===== src/rtl/pan_pkg.sv =====
// pan_pkg: shared definitions for the pan_control block.
//   - Button direction indices into the [6:3] button/btn_held vectors.
//   - Repeat FSM state encoding (also exported on the debug state bus).
//   - Acceleration constants used when PAN_ACCEL_EN is defined.
//   - step_amount(): gates a button's step size with its step request.
package pan_pkg;

    localparam int DIR_UP    = 3;
    localparam int DIR_RIGHT = 4;
    localparam int DIR_DOWN  = 5;
    localparam int DIR_LEFT  = 6;

    localparam int ACCEL_THRESH = 16;
    localparam int ACCEL_STEP   = 4;

    // Wide enough for the largest step size (ACCEL_STEP).
    localparam int STEP_W = 3;

    typedef enum logic [1:0] {
        IDLE   = 2'd0,
        DELAY  = 2'd1,
        REPEAT = 2'd2
    } rep_state_t;

    function automatic logic [STEP_W-1:0] step_amount(input logic              req,
                                                      input logic [STEP_W-1:0] size);
        return req ? size : '0;
    endfunction

endpackage


===== src/rtl/pan_control_if.sv =====
// pan_control_if: signal bundle between the button/timing side and the
// pan_control block.
//   button      raw asynchronous buttons, [3]=up [4]=right [5]=down [6]=left
//   frame_start one-cycle strobe at h_count=0, v_count=0
//   h_shift     horizontal pan offset (registered)
//   v_shift     vertical pan offset (registered)
//   btn_held    debounced button levels (registered)
//   dbg_state   repeat FSM states, 2 bits per button, up in [1:0] .. left in [7:6]
//
// Handshake semantics: there is no valid/ready pair on this bundle.
// frame_start is a qualifier-free strobe: every cycle it is high is one frame
// boundary and is consumed unconditionally; the block can never stall it.
// The outputs are plain registered levels, valid in every cycle after reset.
//
// master: the driving side (buttons, timing generator); slave: pan_control.
interface pan_control_if #(
    parameter int SHIFT_W = 10
);
    logic [6:3]         button;
    logic               frame_start;
    logic [SHIFT_W-1:0] h_shift;
    logic [SHIFT_W-1:0] v_shift;
    logic [6:3]         btn_held;
    logic [7:0]         dbg_state;

    modport master (
        output button,
        output frame_start,
        input  h_shift,
        input  v_shift,
        input  btn_held,
        input  dbg_state
    );

    modport slave (
        input  button,
        input  frame_start,
        output h_shift,
        output v_shift,
        output btn_held,
        output dbg_state
    );
endinterface


===== src/rtl/button_debounce.sv =====
// button_debounce: one pan button, from raw pin to per-frame step request.
//   2-flop synchronizer -> debounce counter -> repeat FSM -> pending step flag.
// Ports:
//   pixel_clk, reset_n  clock and synchronous active-low reset
//   button_raw          raw asynchronous button, active high
//   frame_start         one-cycle frame boundary strobe
//   held                debounced level (registered)
//   step_req            a step is due; meaningful in frame_start cycles
//   step_size           size of this button's step
//   state_dbg           repeat FSM state
// Optional feature: `define PAN_ACCEL_EN enables step acceleration (step size
// ACCEL_STEP after ACCEL_THRESH repeat steps); otherwise the step is always 1.
module button_debounce
    import pan_pkg::*;
#(
    parameter int DEBOUNCE_CYCLES = 360000,
    parameter int REPEAT_DELAY    = 30,
    parameter int REPEAT_RATE     = 4
) (
    input  logic              pixel_clk,
    input  logic              reset_n,
    input  logic              button_raw,
    input  logic              frame_start,
    output logic              held,
    output logic              step_req,
    output logic [STEP_W-1:0] step_size,
    output rep_state_t        state_dbg
);

    localparam int DB_W   = $clog2(DEBOUNCE_CYCLES + 1);
    localparam int F_MAX  = (REPEAT_DELAY > REPEAT_RATE) ? REPEAT_DELAY : REPEAT_RATE;
    localparam int FCNT_W = $clog2(F_MAX + 1);

    logic              sync1_q;
    logic              sync2_q;
    logic [DB_W-1:0]   db_cnt_q;
    logic              held_q;
    rep_state_t        state_q;
    rep_state_t        state_d;
    logic [FCNT_W-1:0] fcnt_q;
    logic [FCNT_W-1:0] fcnt_d;
    logic              set_step;
    logic              pending_q;

    always_ff @(posedge pixel_clk) begin
        if (!reset_n) begin
            sync1_q <= 1'b0;
            sync2_q <= 1'b0;
        end else begin
            sync1_q <= button_raw;
            sync2_q <= sync1_q;
        end
    end

    // The counter only runs while the synced input disagrees with the
    // accepted level, so any bounce back to the old level restarts it.
    always_ff @(posedge pixel_clk) begin
        if (!reset_n) begin
            db_cnt_q <= '0;
            held_q   <= 1'b0;
        end else if (sync2_q == held_q) begin
            db_cnt_q <= '0;
        end else if (db_cnt_q == DB_W'(DEBOUNCE_CYCLES - 1)) begin
            held_q   <= ~held_q;
            db_cnt_q <= '0;
        end else begin
            db_cnt_q <= db_cnt_q + DB_W'(1);
        end
    end

    always_ff @(posedge pixel_clk) begin
        if (!reset_n) begin
            state_q <= IDLE;
            fcnt_q  <= '0;
        end else begin
            state_q <= state_d;
            fcnt_q  <= fcnt_d;
        end
    end

    // A held button only sits in IDLE for the single cycle after its rising
    // edge, so "held while IDLE" is the press event.
    always_comb begin
        state_d  = state_q;
        fcnt_d   = fcnt_q;
        set_step = 1'b0;
        if (!held_q) begin
            state_d = IDLE;
            fcnt_d  = '0;
        end else begin
            case (state_q)
                IDLE: begin
                    set_step = 1'b1;
                    state_d  = DELAY;
                    fcnt_d   = '0;
                end
                DELAY: begin
                    if (frame_start) begin
                        if (fcnt_q == FCNT_W'(REPEAT_DELAY - 1)) begin
                            set_step = 1'b1;
                            state_d  = REPEAT;
                            fcnt_d   = '0;
                        end else begin
                            fcnt_d = fcnt_q + FCNT_W'(1);
                        end
                    end
                end
                REPEAT: begin
                    if (frame_start) begin
                        if (fcnt_q == FCNT_W'(REPEAT_RATE - 1)) begin
                            set_step = 1'b1;
                            fcnt_d   = '0;
                        end else begin
                            fcnt_d = fcnt_q + FCNT_W'(1);
                        end
                    end
                end
                default: begin
                    state_d = IDLE;
                    fcnt_d  = '0;
                end
            endcase
        end
    end

    // Every frame_start consumes the request, including one raised in the
    // same cycle (it is visible through step_req immediately).
    always_ff @(posedge pixel_clk) begin
        if (!reset_n) begin
            pending_q <= 1'b0;
        end else if (frame_start) begin
            pending_q <= 1'b0;
        end else if (set_step) begin
            pending_q <= 1'b1;
        end
    end

    assign step_req  = pending_q | set_step;
    assign held      = held_q;
    assign state_dbg = state_q;

`ifdef PAN_ACCEL_EN
    localparam int ACC_W = $clog2(ACCEL_THRESH + 1);

    logic [ACC_W-1:0] acc_q;

    // Counts steps raised while already in REPEAT; the press step and the
    // DELAY-to-REPEAT step do not count.
    always_ff @(posedge pixel_clk) begin
        if (!reset_n) begin
            acc_q <= '0;
        end else if (state_q == IDLE) begin
            acc_q <= '0;
        end else if (state_q == REPEAT && set_step && acc_q != ACC_W'(ACCEL_THRESH)) begin
            acc_q <= acc_q + ACC_W'(1);
        end
    end

    assign step_size = (acc_q == ACC_W'(ACCEL_THRESH)) ? STEP_W'(ACCEL_STEP) : STEP_W'(1);
`else
    assign step_size = STEP_W'(1);
`endif

endmodule


===== src/rtl/pan_control.sv =====
// pan_control: debounced, auto-repeating pan buttons driving the VGA pan
// offsets. Offsets move only on frame_start so a frame never tears.
// Ports:
//   pixel_clk  system clock, rising edge
//   reset_n    synchronous active-low reset
//   bus        pan_control_if.slave: button, frame_start in;
//              h_shift, v_shift, btn_held, dbg_state out
// Optional feature: `define PAN_ACCEL_EN for accelerated repeat steps
// (handled inside button_debounce; opposing steps of unequal size leave
// the net difference).
module pan_control
    import pan_pkg::*;
#(
    parameter int DEBOUNCE_CYCLES = 360000,
    parameter int REPEAT_DELAY    = 30,
    parameter int REPEAT_RATE     = 4,
    parameter int SHIFT_W         = 10
) (
    input  logic         pixel_clk,
    input  logic         reset_n,
    pan_control_if.slave bus
);

    logic [6:3]        held;
    logic [6:3]        step_req;
    logic [STEP_W-1:0] step_size [6:3];
    rep_state_t        rep_state [6:3];

    for (genvar b = DIR_UP; b <= DIR_LEFT; b++) begin : g_btn
        button_debounce #(
            .DEBOUNCE_CYCLES(DEBOUNCE_CYCLES),
            .REPEAT_DELAY   (REPEAT_DELAY),
            .REPEAT_RATE    (REPEAT_RATE)
        ) u_btn (
            .pixel_clk  (pixel_clk),
            .reset_n    (reset_n),
            .button_raw (bus.button[b]),
            .frame_start(bus.frame_start),
            .held       (held[b]),
            .step_req   (step_req[b]),
            .step_size  (step_size[b]),
            .state_dbg  (rep_state[b])
        );
    end

    logic [SHIFT_W-1:0] amt_up;
    logic [SHIFT_W-1:0] amt_right;
    logic [SHIFT_W-1:0] amt_down;
    logic [SHIFT_W-1:0] amt_left;
    logic [SHIFT_W-1:0] h_q;
    logic [SHIFT_W-1:0] v_q;

    assign amt_up    = SHIFT_W'(step_amount(step_req[DIR_UP],    step_size[DIR_UP]));
    assign amt_right = SHIFT_W'(step_amount(step_req[DIR_RIGHT], step_size[DIR_RIGHT]));
    assign amt_down  = SHIFT_W'(step_amount(step_req[DIR_DOWN],  step_size[DIR_DOWN]));
    assign amt_left  = SHIFT_W'(step_amount(step_req[DIR_LEFT],  step_size[DIR_LEFT]));

    // Adding the positive and subtracting the negative amount cancels equal
    // opposing steps and wraps modulo 2^SHIFT_W without extra logic.
    always_ff @(posedge pixel_clk) begin
        if (!reset_n) begin
            h_q <= '0;
            v_q <= '0;
        end else if (bus.frame_start) begin
            h_q <= h_q + amt_right - amt_left;
            v_q <= v_q + amt_down - amt_up;
        end
    end

    assign bus.h_shift   = h_q;
    assign bus.v_shift   = v_q;
    assign bus.btn_held  = held;
    assign bus.dbg_state = {rep_state[DIR_LEFT], rep_state[DIR_DOWN],
                            rep_state[DIR_RIGHT], rep_state[DIR_UP]};

endmodule


===== src/flat_wrapper.sv =====
// flat-port wrapper written by rule: the top's interface ports become plain ports
module pan_control_flat import pan_pkg::*;
#(
    parameter int DEBOUNCE_CYCLES = 360000,
    parameter int REPEAT_DELAY    = 30,
    parameter int REPEAT_RATE     = 4,
    parameter int SHIFT_W         = 10
)
  (pixel_clk, reset_n, bus_button, bus_frame_start, bus_h_shift, bus_v_shift, bus_btn_held, bus_dbg_state);
  pan_control_if #(.SHIFT_W(SHIFT_W)) bus_i ();
  input  logic pixel_clk;
  input  logic reset_n;
  input wire logic [$bits(bus_i.button)-1:0] bus_button;
  input wire logic [$bits(bus_i.frame_start)-1:0] bus_frame_start;
  output wire logic [$bits(bus_i.h_shift)-1:0] bus_h_shift;
  output wire logic [$bits(bus_i.v_shift)-1:0] bus_v_shift;
  output wire logic [$bits(bus_i.btn_held)-1:0] bus_btn_held;
  output wire logic [$bits(bus_i.dbg_state)-1:0] bus_dbg_state;
  assign bus_i.button = bus_button;
  assign bus_i.frame_start = bus_frame_start;
  assign bus_h_shift = bus_i.h_shift;
  assign bus_v_shift = bus_i.v_shift;
  assign bus_btn_held = bus_i.btn_held;
  assign bus_dbg_state = bus_i.dbg_state;
  pan_control #(.DEBOUNCE_CYCLES(DEBOUNCE_CYCLES), .REPEAT_DELAY(REPEAT_DELAY), .REPEAT_RATE(REPEAT_RATE), .SHIFT_W(SHIFT_W)) u_core (.pixel_clk(pixel_clk), .reset_n(reset_n), .bus(bus_i));
endmodule

===== config.mk =====
export PLATFORM = ihp-sg13g2
export DESIGN_NAME = pan_control_flat
export DESIGN_NICKNAME = d
export VERILOG_FILES = /design/src/rtl/pan_pkg.sv /design/src/rtl/pan_control_if.sv /design/src/rtl/button_debounce.sv /design/src/rtl/pan_control.sv /design/src/flat_wrapper.sv
export SDC_FILE = /design/constraint.sdc
export NUM_CORES = 1
export LEC_CHECK = 0
export BUFFER_PORTS_ARGS = -buffer_cell sg13g2_buf_4
export CAP_MARGIN = 20
export CORE_MARGIN = 20
export CORE_UTILIZATION = 40
export CTS_CLUSTER_DIAMETER = 60
export DETAILED_ROUTE_END_ITERATION = 6
export GPL_TIMING_DRIVEN = 1
export SYNTH_ARGS = -nofsm -noshare
export SYNTH_HDL_FRONTEND = slang
export SYNTH_SLANG_ARGS = --single-unit

===== constraint.sdc =====
create_clock -name pixel_clk -period 1.8 [get_ports pixel_clk]
set_clock_uncertainty 0.1 [all_clocks]
set_input_delay 0.09 -clock pixel_clk [delete_from_list [all_inputs] [get_ports pixel_clk]]
set_output_delay 0.09 -clock pixel_clk [all_outputs]
set_load 0.005 [all_outputs]

# Word level (Yosys, flattened, before mapping)
# Index checks and enable logic that the tools add are counted.
dict set report classes {
  n_addsub 12
  n_eq_ne 36
  muxes 60
  n_bitwise 17
  n_reduce_logical 25
}
# op n
set ops {}
lappend ops {{$mux 5} 16}
lappend ops {{$add 19x1->19 const B} 4}
lappend ops {{$eq 19x19->1 const B} 4}
lappend ops {{$pmux 5 s2} 4}
lappend ops {{$mux 1} 24}
lappend ops {{$ne 2x2->1 const B} 12}
lappend ops {{$pmux 2 s3} 4}
lappend ops {{$reduce_and 2->1} 12}
lappend ops {{$add 10x3->10} 2}
lappend ops {{$add 5x1->5 const B} 4}
lappend ops {{$eq 5x2->1 const B} 4}
lappend ops {{$eq 5x5->1 const B} 4}
lappend ops {{$sub 10x3->10} 2}
lappend ops {{$mux 2} 8}
lappend ops {{$not 1->1} 13}
lappend ops {{$pmux 1 s3} 4}
lappend ops {{$reduce_and 3->1} 4}
lappend ops {{$reduce_or 3->1} 4}
lappend ops {{$eq 2x1->1 const B} 4}
lappend ops {{$eq 2x2->1 const B} 4}
lappend ops {{$logic_not 2->1} 4}
lappend ops {{$eq 1x1->1} 4}
lappend ops {{$or 1x1->1} 4}
lappend ops {{$reduce_or 2->1} 1}
dict set report totals {
  regBits 140
  in_bits 7
  out_inout_bits 32
  wordCells 180
}

# Logic depth before layout (Yosys ltp)
# Gate-level depths: netlist of the first run.
dict set report depth {
  depth_word 9
  depth_mapped 9
  depth_no_buf 7
}

# By module
# Synthesis of the first run repeated with hierarchy kept, for this count alone.
dict set report unflattened {
  cells_unflattened 886
  hier_area_um2 14652.9
}
# mod instances cells_each area_per_inst_um2 seq_area_each_um2
set modules_own_cells {}
lappend modules_own_cells {button_debounce 4 157 2799.6 1469.7}
lappend modules_own_cells {pan_control 1 258 3454.4 979.8}

# Worst setup path before layout of the first run
# No wires, ideal clock.
dict set report synth_path {
  kind {register to register}
  startpoint {register u_core.g_btn[3].u_btn.state_q[0]}
  endpoint {register u_core.v_q[7], in the netlist u_core.bus.v_shift[7]}
  setup_time_ns 0.122
  t_arrival_ns 1.250
  t_required_ns 1.578
  slack_ns 0.328
  stages_incl_launch_ff 10
  n_path_buf 2
  synth_period_minus_slack_ns 1.472
  path_cell_list {dfrbpq_1 > buf_8 > nand2b_1 > nand3_1 > and3_2 > or4_1 > buf_4 > or4_1 > o21ai_1 > mux2_1}
}
dict set report synth_via {
  elab_chain_len 6
  elab_cells_between_ends 8
  classes_between {add/sub: 1; eq/ne: 2; mux: 3; bitwise: 1; reduce/logical: 1}
}
# item line_no
set synth_rtl {}
lappend synth_rtl {{from (decl)} button_debounce.sv:38} ;# rep_state_t state_q;
lappend synth_rtl {{from (signal assigned)} button_debounce.sv:76} ;# state_q <= state_d;
lappend synth_rtl {{$eq 2x2->1, or another cell as far along} button_debounce.sv:91} ;# case (state_q)
lappend synth_rtl {{$pmux 1 s3 (*)} button_debounce.sv:91}
lappend synth_rtl {{$mux 1 (*)} button_debounce.sv:87} ;# if (!held_q) begin
lappend synth_rtl {{$or 1x1->1 (*)} button_debounce.sv:138} ;# assign step_req = pending_q | set_step;
lappend synth_rtl {{$mux 1 (*)} pan_pkg.sv:27} ;# return req ? size : '0;
lappend synth_rtl {{$sub 10x3->10 (*)} pan_control.sv:66} ;# v_q <= v_q + amt_down - amt_up;
lappend synth_rtl {{to (signal assigned)} pan_control.sv:66}
lappend synth_rtl {{to (decl)} pan_control.sv:51} ;# logic [SHIFT_W-1:0] v_q;
# Mark *: on every way between the ends. The rest lies on a longest branch, timed or not.
# A chain may end at the register's enable or synchronous reset.

# Worst setup path in the final report of the first run
dict set report layout_path {
  startpoint {input port bus_frame_start}
  endpoint {register u_core.h_q[8], in the netlist u_core.bus.h_shift[8]}
}
dict set report layout_via {
  elab_chain_len 7
  elab_cells_between_ends 14
  classes_between {add/sub: 2; mux: 10; bitwise: 2}
}
# item line_no
set layout_rtl {}
lappend layout_rtl {{from (decl)} flat_wrapper.sv:14} ;# input wire logic [$bits(bus_i.frame_start)-1:0] bus_frame_start;
lappend layout_rtl {{$mux 1, on equally long branches} {button_debounce.sv:109, button_debounce.sv:98}}
lappend layout_rtl {{$pmux 1 s3} button_debounce.sv:91}
lappend layout_rtl {{$mux 1} button_debounce.sv:87}
lappend layout_rtl {{$or 1x1->1} button_debounce.sv:138}
lappend layout_rtl {{$mux 1} pan_pkg.sv:27}
lappend layout_rtl {{$add 10x3->10} pan_control.sv:65} ;# h_q <= h_q + amt_right - amt_left;
lappend layout_rtl {{$sub 10x3->10} pan_control.sv:65}
lappend layout_rtl {{to (signal assigned)} pan_control.sv:65}
lappend layout_rtl {{to (decl)} pan_control.sv:50} ;# logic [SHIFT_W-1:0] h_q;
# Several ways; a longest one is shown, not always the timed one.

==> results.json, run 1 <==
{
  "status": "finished with violations",
  "violations": "max-fanout violations",
  "ios": 39,
  "cp_data_required_time_ps": 1940,
  "grt_pass1_wl_um": 32100,
  "die_x_um": 223,
  "worst_pin_slew_ps": 425,
  "fmax_mhz": 610,
  "dp_cells": 957,
  "grt.busiest_layer": "Metal2",
  "p_sw_share_pct": 14.6,
  "grtUsagemetal4_pct": 0,
  "cts_resized": 0,
  "synth_area_um2": 13300,
  "first_pass_iters": 5,
  "p_leak_nw": 1090,
  "wl_per_cell_um": 18.9,
  "p_clk_share_pct": 46.4,
  "r2r_start": "u_core.g_btn[3].u_btn.fcnt_q[2]",
  "endpoint": "u_core.bus.h_shift[8]",
  "grt_antenna_before_repair": 0,
  "powerDensity_nw_per_um2": 491,
  "drive_above_1_share_pct": 10.7,
  "holdWs_ps": 157,
  "io_buffers": 38,
  "worstHoldPathType": "flop to flop",
  "tritoncts": "built",
  "cts_sinks": 140,
  "grt_util_all_layers_pct": 5.45,
  "cts_hold_buf": 10,
  "place_ws_ps": 175,
  "ant_nets": 0,
  "tap_cells": 0,
  "use_metal2_pct": 13.5,
  "end_kind": "flop",
  "rr_endpoint": "u_core.bus.v_shift[7]",
  "p_int_mw": 6.91,
  "viasPerCell": 5.23,
  "die-area_um2": 49600,
  "critPathMaxFanout": 8,
  "vdd_ir_drop_max_mv": 13.5,
  "share_comb_of_total_power_pct": 1.3,
  "syn_avg_cell_area_um2": 17.0,
  "p_switching_mw": 1.19,
  "maxCapViolations": 0,
  "synth_seq_area_share_pct": 51.4,
  "layout.nets": 1025,
  "core-area_um2": 32400,
  "ys_ff_latch": 140,
  "cts_buffer_depth": 3,
  "crit_start": "bus_frame_start",
  "crit_arrival_ps": 1780,
  "cts_setup_buffers": 0,
  "fin_cells": 1028,
  "initial_core_util_pct": 41.2,
  "drcViolationCount": 0,
  "setup_tns_ps": 0,
  "grt_max_degree": 17,
  "utilization_pct": 50.9,
  "postPlaceCellArea_um2": 14800,
  "cts-root-buf": "buf_8",
  "worst_setup_path_start_kind": "input port",
  "ys_warn_count": 1,
  "fin_ws_ps": 160,
  "design_area_um2": 16500,
  "n_antenna_cell": 0,
  "drv_slew": 0,
  "fin_crit_sh_pct": 91.1,
  "critPathSlowestCell": "dlygate4sd3_1",
  "ys_types": 36,
  "cts_max_level": 5,
  "worstSetupPathType": "input port to flop",
  "synthFlopType": "dfrbpq_1",
  "drv_fanout": 1,
  "rsz0062_at_grt": "false",
  "clk_latency_ps": 370,
  "grt-ovfl-total": 0,
  "cts_inserted_buffers": 49,
  "p_total_mw": 8.10,
  "vias": 5375,
  "synth_cells": 785,
  "power_frac_seq_pct": 52.2,
  "hold_viol_final": 0,
  "path_clk_slew_ps": 30,
  "place_congestion": 0.470,
  "die_h_um": 223,
  "drtIter0Drc": 161,
  "critPathMaxStageDelay_ps": 350,
  "finalSetupViolCount": 0,
  "period_minus_slack_ps": 1640,
  "metal3_usage_pct": 8.78,
  "ff2ff_setup_slack_ps": 200,
  "wl_um": 19400,
  "slew_headroom_pct": 83.1,
  "grt_pass1_vias": 5481,
  "fp-row-count": 47,
  "post-dp-hpwl_um": 14500,
  "r2r_cells": 7,
  "syn_to_final_growth_pct": 23.6,
  "crit_chain": "dlygate4sd3_1 > buf_4 > buf_2 > nand2_2 > nor4_2 > o21ai_1 > a21oi_2 > buf_1 > nand4_1 > and3_1 > nor3_2"
}
==> sequential cells by signal, indices dropped and copies added (netlist names) <==
register                      count
u_core.bus.h_shift               10
u_core.bus.v_shift               10
u_core.g_btn.u_btn.db_cnt_q      76
u_core.g_btn.u_btn.fcnt_q        20
u_core.g_btn.u_btn.held           4
u_core.g_btn.u_btn.pending_q      4
u_core.g_btn.u_btn.state_dbg      8
u_core.g_btn.u_btn.sync1_q        4
u_core.g_btn.u_btn.sync2_q        4
==> critical path, delay by kind of cell <==
kind                   cells  cell delay [ps]
AND/OR/NAND/NOR            5              670
AO/OA/AOI/OAI              2              260
buffers and inverters      4              760
==> cells in the final DEF, fill, tap and decap left out, types with 31 or more instances in the layout <==
cell type	instances
buf_4	38
xor2_1	56
buf_1	31
dfrbpq_1	140
nand2_1	58
nand3_1	33
xnor2_1	45
buf_8	33
nor2_1	140
tiehi	140
inv_1	39
==> power groups by stage <==
stage                     clock network (mW)  registers (mW)  logic [mW]
after CTS                               3.82            4.23       0.106
after detailed placement                   0            4.26      0.0928
after global placement                     0            4.26      0.0926
after floorplan                            0            4.26      0.0682
final                                   3.76            4.23       0.109
after global routing                    3.98            4.23       0.126
==> area by class of cell <==
cell class,count,area [µm²]
clock buffers,49,1500
clock inverters,12,65.3
fillers,1820,15900
inverters,27,147
multi-input cells,579,5940
flip-flops and latches,140,6860
tie cells,140,1020
repair buffers,81,958
==> logic make-up after synthesis <==
logic type | after synthesis | synth area share [%]
and+or+nand+nor | 404 | 27.5
DFF | 140 | 51.4
xor gates and xnor gates | 101 | 11.0
buffers and inverters | 65 | 3.99
AOI/OAI and AO/OA | 64 | 4.64
muxes | 10 | 1.36
other | 1 | 0.0544
==> cells in the mapped netlist, types with 3 or more instances <==
cell type | instances | area (µm²)
and2_1 | 27 | 245
or2_1 | 11 | 99.8
mux2_1 | 10 | 181
xor2_1 | 56 | 813
nor2_1 | 140 | 1020
nor3_1 | 14 | 127
nand4_1 | 22 | 240
dfrbpq_1 | 140 | 6860
a21oi_1 | 26 | 236
nor2_2 | 3 | 32.7
a21oi_2 | 3 | 43.5
a21o_1 | 4 | 50.8
and4_1 | 14 | 203
a22oi_1 | 4 | 43.4
buf_4 | 5 | 72.6
xnor2_1 | 45 | 653
nor2b_2 | 3 | 38.1
nor4_1 | 9 | 98.0
o21ai_1 | 27 | 245
and3_1 | 13 | 165
buf_8 | 3 | 70.8
or3_1 | 5 | 63.5
buf_1 | 17 | 123
nand3b_1 | 4 | 50.8
or4_1 | 6 | 87.1
nor2b_1 | 9 | 81.6
inv_1 | 27 | 147
nand2_1 | 58 | 421
nor3_2 | 3 | 49.0
nor4_2 | 6 | 131
nand2b_1 | 21 | 191
buf_2 | 13 | 118
nand3_1 | 33 | 299
==> metal layers <==
metal   vias up  wire length, µm
Metal2     2258            10800
Metal3       48             8350
Metal1     3069                -
Metal4        0              269
Metal5        -                0
==> worst min-delay path by stage <==
| stage | to | slack (ps) | cells past startpoint | from |
|---|---|---|---|---|
| floorplan | u_core.g_btn[3].u_btn.sync1_q | 80 | 1 | bus_button[0] |
| global placement | u_core.g_btn[4].u_btn.sync1_q | 150 | 2 | bus_button[1] |
| detailed placement | u_core.g_btn[4].u_btn.sync1_q | 150 | 2 | bus_button[1] |
| CTS | u_core.g_btn[4].u_btn.sync2_q | 160 | 1 | u_core.g_btn[4].u_btn.sync1_q |
| global route | u_core.g_btn[4].u_btn.sync2_q | 160 | 1 | u_core.g_btn[4].u_btn.sync1_q |
| finish | u_core.g_btn[4].u_btn.sync2_q | 160 | 1 | u_core.g_btn[4].u_btn.sync1_q |
Power figures use the tool's default switching activity.
==> inputs of run 2 (changes only) <==
- CORE_UTILIZATION: 40 -> 52
- PLACE_DENSITY: unset -> 0.72
==> run 2 against run 1 <==
- the flow still finishes with violations (max-fanout violations)
- first-iteration DRC count up 27%
- global-route usage rose by 1.4 points
- fmax is 0.40% lower
- sequential power is essentially flat
- core utilization is 15 points higher
- cell area is 0.65% lower
- sequential share of layout area up 0.27 points
- critical path type is now flop to flop
- largest cell class unchanged
==> results.json, run 2 (synthesis results as in run 1) <==
{
  "drv_slew": 0,
  "r2r_cells": 7,
  "p_int_mw": 6.91,
  "drtIter0Drc": 205,
  "powerDensity_nw_per_um2": 494,
  "wl_metal4_um": 218,
  "ant_nets": 0,
  "worst_setup_path_start_kind": "flop",
  "grt_pass1_vias": 5566,
  "tap_cells": 0,
  "largest_register_ffs": 76,
  "violations": "max-fanout violations",
  "ios": 39,
  "status": "finished with violations",
  "maxCapViolations": 0,
  "worst_pin_slew_ps": 403,
  "setup_tns_ps": 0,
  "post-dp-hpwl_um": 14500,
  "top_regs": "u_core.g_btn.u_btn.db_cnt_q (76), u_core.g_btn.u_btn.fcnt_q (20)",
  "p_switching_mw": 1.18,
  "wl_per_cell_um": 19.3,
  "crit_arrival_ps": 1800,
  "drcViolationCount": 0,
  "end_kind": "flop",
  "io_buffers": 38,
  "wl_um": 19700,
  "grt_max_degree": 17,
  "viasPerCell": 5.25,
  "n_antenna_cell": 0,
  "finalSetupViolCount": 0,
  "final_cell_mix": "nor2_1 (140), dfrbpq_1 (140), tiehi (140)",
  "hold_viol_final": 0,
  "grt-ovfl-total": 0,
  "num-fill-cells": 1213,
  "cts_setup_buffers": 0,
  "die_h_um": 200,
  "first_pass_iters": 4,
  "place_congestion": 0.476,
  "worstHoldPathType": "input port to flop",
  "cts_sinks": 140,
  "drv_fanout": 1,
  "drive_above_1_share_pct": 10.9,
  "ff2ff_setup_slack_ps": 150,
  "grt_util_all_layers_pct": 6.87,
  "metal3WireLength_um": 8500,
  "multi_input_area_um2": 5940,
  "regArea_um2": 6860,
  "slew_headroom_pct": 83.9,
  "p_sw_share_pct": 14.6,
  "min_path_cells": 3,
  "syn_to_final_growth_pct": 22.8,
  "cts-root-buf": "buf_8",
  "vias": 5349,
  "p_clk_share_pct": 46.4,
  "fin_cells": 1018,
  "top_register": "u_core.g_btn.u_btn.db_cnt_q",
  "path_clk_slew_ps": 30,
  "cts_inserted_buffers": 49,
  "share_comb_of_total_power_pct": 1.3,
  "layout.nets": 1015,
  "die_x_um": 200,
  "cts_max_level": 5,
  "core-area_um2": 24800,
  "grt_antenna_before_repair": 0,
  "p_leak_nw": 617,
  "die-area_um2": 40100,
  "fmax_mhz": 607,
  "wl_metal2_um": 11000,
  "cp_data_required_time_ps": 1950,
  "fp-row-count": 41,
  "worstSetupPathType": "flop to flop",
  "tritoncts": "built",
  "clk_latency_ps": 370,
  "fin_crit_sh_pct": 91.5,
  "vdd_ir_drop_max_mv": 12.3,
  "cts_buffer_depth": 3,
  "grt_pass1_wl_um": 32700,
  "period_minus_slack_ps": 1650,
  "initial_core_util_pct": 53.8,
  "dp_cells": 951,
  "power_frac_seq_pct": 52.3,
  "critPathMaxFanout": 8,
  "rsz0062_at_grt": "false"
}
run 2: critical path: stages (launching register included):
cell and delay [ps]:
dfrbpq_1 220, nor2b_1 130, nand4_1 180, a21o_1 170, or4_1 280, nor3_1 180, a21o_1 120, mux2_1 160
run 2: power groups by stage:
stage	Clock, mW	Sequential, mW	Combinational [mW]
floorplan	0	4.26	0.0682
global placement	0	4.26	0.0898
detailed placement	0	4.26	0.0899
CTS	3.81	4.23	0.0985
global route	3.97	4.23	0.118
finish	3.75	4.23	0.103
run 2: final cells by class:
| class | count | area share, % |
|---|---|---|
| multi-input combinational | 579 | 36.3 |
| tie | 140 | 6.20 |
| clock inverter | 12 | 0.399 |
| inverter | 27 | 0.897 |
| sequential | 140 | 41.9 |
| timing repair buffer | 71 | 5.19 |
| clock buffer | 49 | 9.18 |
run 2: path summary, 6_finish.rpt:
| path | start | endpoint |
|---|---|---|
| worst max register to register | u_core.g_btn[3].u_btn.fcnt_q[0] | u_core.bus.v_shift[9] |
| worst min register to register | u_core.g_btn[3].u_btn.sync1_q | u_core.g_btn[3].u_btn.sync2_q |
| worst min-delay path | bus_button[1] | u_core.g_btn[4].u_btn.sync1_q |
| worst max-delay path | u_core.g_btn[3].u_btn.fcnt_q[0] | u_core.bus.v_shift[9] |
run 2: metrics by stage:
stage          area [µm²]  total power, mW  setup slack, ps  hold slack [ps]  utilization, %
2_1_floorplan       14300             4.33              328             81.3               -
3_3_place_gp        14700             4.35              207              147            59.4
3_5_place_dp        14700             4.35              169              146            59.4
4_1_cts             16400             8.14              162              137            66.1
5_1_grt             16400             8.31             57.9              133            66.1
6_report            16400             8.09              153              153            66.1
run 2: per-layer routing:
metal / GRT usage [%] / up-vias / part of all wire (%)
Metal2: 17.3 / 2258 / 56
Metal5: 0 / - / 0
Metal1: - / 3042 / -
Metal4: 0 / 0 / 1.1
Metal3: 10.8 / 49 / 43
run 2: timing repair:
action,CTS,global route
gates resized for setup,0,0
hold buffers,6,0
endpoints found under the hold margin,17,0
==> inputs of run 3 (changes only) <==
- CELL_PAD_IN_SITES_DETAIL_PLACEMENT: unset -> 2
- CELL_PAD_IN_SITES_GLOBAL_PLACEMENT: unset -> 2
- CORE_UTILIZATION: 52 -> 42
- GPL_TIMING_DRIVEN: 1 -> 0
- PLACE_DENSITY: 0.72 -> unset
- PLACE_DENSITY_LB_ADDON: unset -> 0.1
==> run 3 against run 2 <==
- the flow still finishes with violations (max-fanout violations)
- global-route usage increased by 0.86 points
- clock-buffer cell count did not move
- cell area increased by 2.3%
- hold slack got worse by 130 ps
- sequential share of layout area fell by 0.92 points
- critical path type unchanged
==> results.json, run 3 (synthesis results as in run 1) <==
{
  "n_antenna_cell": 0,
  "worst_pin_slew_ps": 439,
  "initial_core_util_pct": 43.2,
  "place_congestion": 0.475,
  "ant_nets": 0,
  "post-dp-hpwl_um": 19400,
  "clk_latency_ps": 370,
  "fmax_mhz": 595,
  "design_area_um2": 16800,
  "grt_pass1_wl_um": 43500,
  "cts-root-buf": "buf_8",
  "p_leak_nw": 954,
  "die_x_um": 218,
  "viasPerCell": 5.55,
  "period_minus_slack_ps": 1680,
  "cts_inserted_buffers": 49,
  "core-area_um2": 30900,
  "cp_data_required_time_ps": 1950,
  "top_regs": "u_core.g_btn.u_btn.db_cnt_q (76), u_core.g_btn.u_btn.fcnt_q (20)",
  "grt_max_degree": 17,
  "fp-row-count": 46,
  "end_kind": "flop",
  "crit_arrival_ps": 1830,
  "cts_buffer_depth": 3,
  "layout.nets": 1047,
  "drive_above_1_share_pct": 13.3,
  "syn_to_final_growth_pct": 25.6,
  "critPathMaxFanout": 8,
  "grt_util_all_layers_pct": 7.72,
  "first_pass_iters": 4,
  "utilization_pct": 54.3,
  "worstHoldPathType": "input port to flop",
  "die_h_um": 218,
  "cts_sinks": 140,
  "fin_crit_sh_pct": 93.3,
  "p_total_mw": 8.15,
  "die-area_um2": 47600,
  "drv_fanout": 1,
  "drv_slew": 0,
  "top_register": "u_core.g_btn.u_btn.db_cnt_q",
  "maxCapViolations": 0,
  "hold_viol_final": 0,
  "worst_setup_path_start_kind": "flop",
  "grt_pass1_vias": 6515,
  "grt_antenna_before_repair": 0,
  "drtIter0Drc": 222,
  "postPlaceCellArea_um2": 15000,
  "tap_cells": 0,
  "finalSetupViolCount": 0,
  "final_cell_mix": "nor2_1 (140), tiehi (140), dfrbpq_1 (139)",
  "wl_per_cell_um": 25.2,
  "status": "finished with violations",
  "wl_um": 26500,
  "path_clk_slew_ps": 30,
  "drcViolationCount": 0,
  "violations": "max-fanout violations",
  "cts_max_level": 5,
  "io_buffers": 37,
  "vias": 5825,
  "vdd_ir_drop_max_mv": 8.06,
  "slew_headroom_pct": 82.5,
  "ios": 39,
  "tritoncts": "built",
  "worstSetupPathType": "flop to flop",
  "largest_register_ffs": 76,
  "grt-ovfl-total": 0,
  "powerDensity_nw_per_um2": 487
}
[run 3: changes by cell type in the layout (fill, tap and decap cells not counted), moves of 2 or more]
cell / delta
buf_2: +14
buf_1: +9
buf_4: +6
buf_8: +3
and3_1: -2
and3_2: +2
[run 3: per-layer routing]
layer	up-vias	routed length (µm)	GRT usage, %
Metal3	42	10200	10.7
Metal1	3108	-	-
Metal2	2675	16000	21.4
Metal4	0	315	0.0277
Metal5	-	0	0
[run 3: layout make-up]
class / count / area, µm²
tie cells: 140 / 1020
repair buffers: 65 / 816
flip-flops and latches: 140 / 6860
inverters: 27 / 147
clock inverters: 12 / 65.3
fillers: 1890 / 14100
multi-input cells: 579 / 5960
plain buffers: 38 / 385
clock buffers: 49 / 1500
[run 3: stage by stage]
stage	instances	setup slack, ps	setup TNS, ps	hold WS (ps)
global placement	961	115	0	147
detailed placement	977	-163	-3300	150
global route	1050	-4.69	-9.26	40.0
finish	1050	120	0	21.0
floorplan	924	328	0	81.3
CTS	1047	23.4	0	6.61
[run 3: what timing repair did]
item / in CTS / in global routing
gates resized for setup: 2 / 11
setup endpoints to repair: 16 / 37
pin swaps: 2 / 2
hold buffers: 6 / 0
endpoints found under the hold margin: 12 / 0
setup buffers: 3 / 3
[run 3: final timing paths]
path,slack (ps),cells past startpoint,startpoint,end
worst min-delay path,20,4,bus_frame_start,u_core.g_btn[5].u_btn.state_dbg[0]
worst max register to register,120,8,u_core.g_btn[3].u_btn.fcnt_q[0],u_core.bus.v_shift[9]
worst min register to register,160,1,u_core.g_btn[4].u_btn.sync1_q,u_core.g_btn[4].u_btn.sync2_q
worst max-delay path,120,8,u_core.g_btn[3].u_btn.fcnt_q[0],u_core.bus.v_shift[9]
[run 3: critical path, cell delays in order (launching register included)]
cell	delay, ps
dfrbpq_1	230
nor2b_1	140
nand4_1	200
a21o_1	170
or4_1	180
buf_4	100
nor3_1	150
a21o_1	120
mux2_1	170
[run 3: power breakdown]
| part | switching (mW) | internal (mW) |
|---|---|---|
| registers | 0.00464 | 4.23 |
| clock network | 1.15 | 2.65 |
| logic | 0.0888 | 0.0335 |
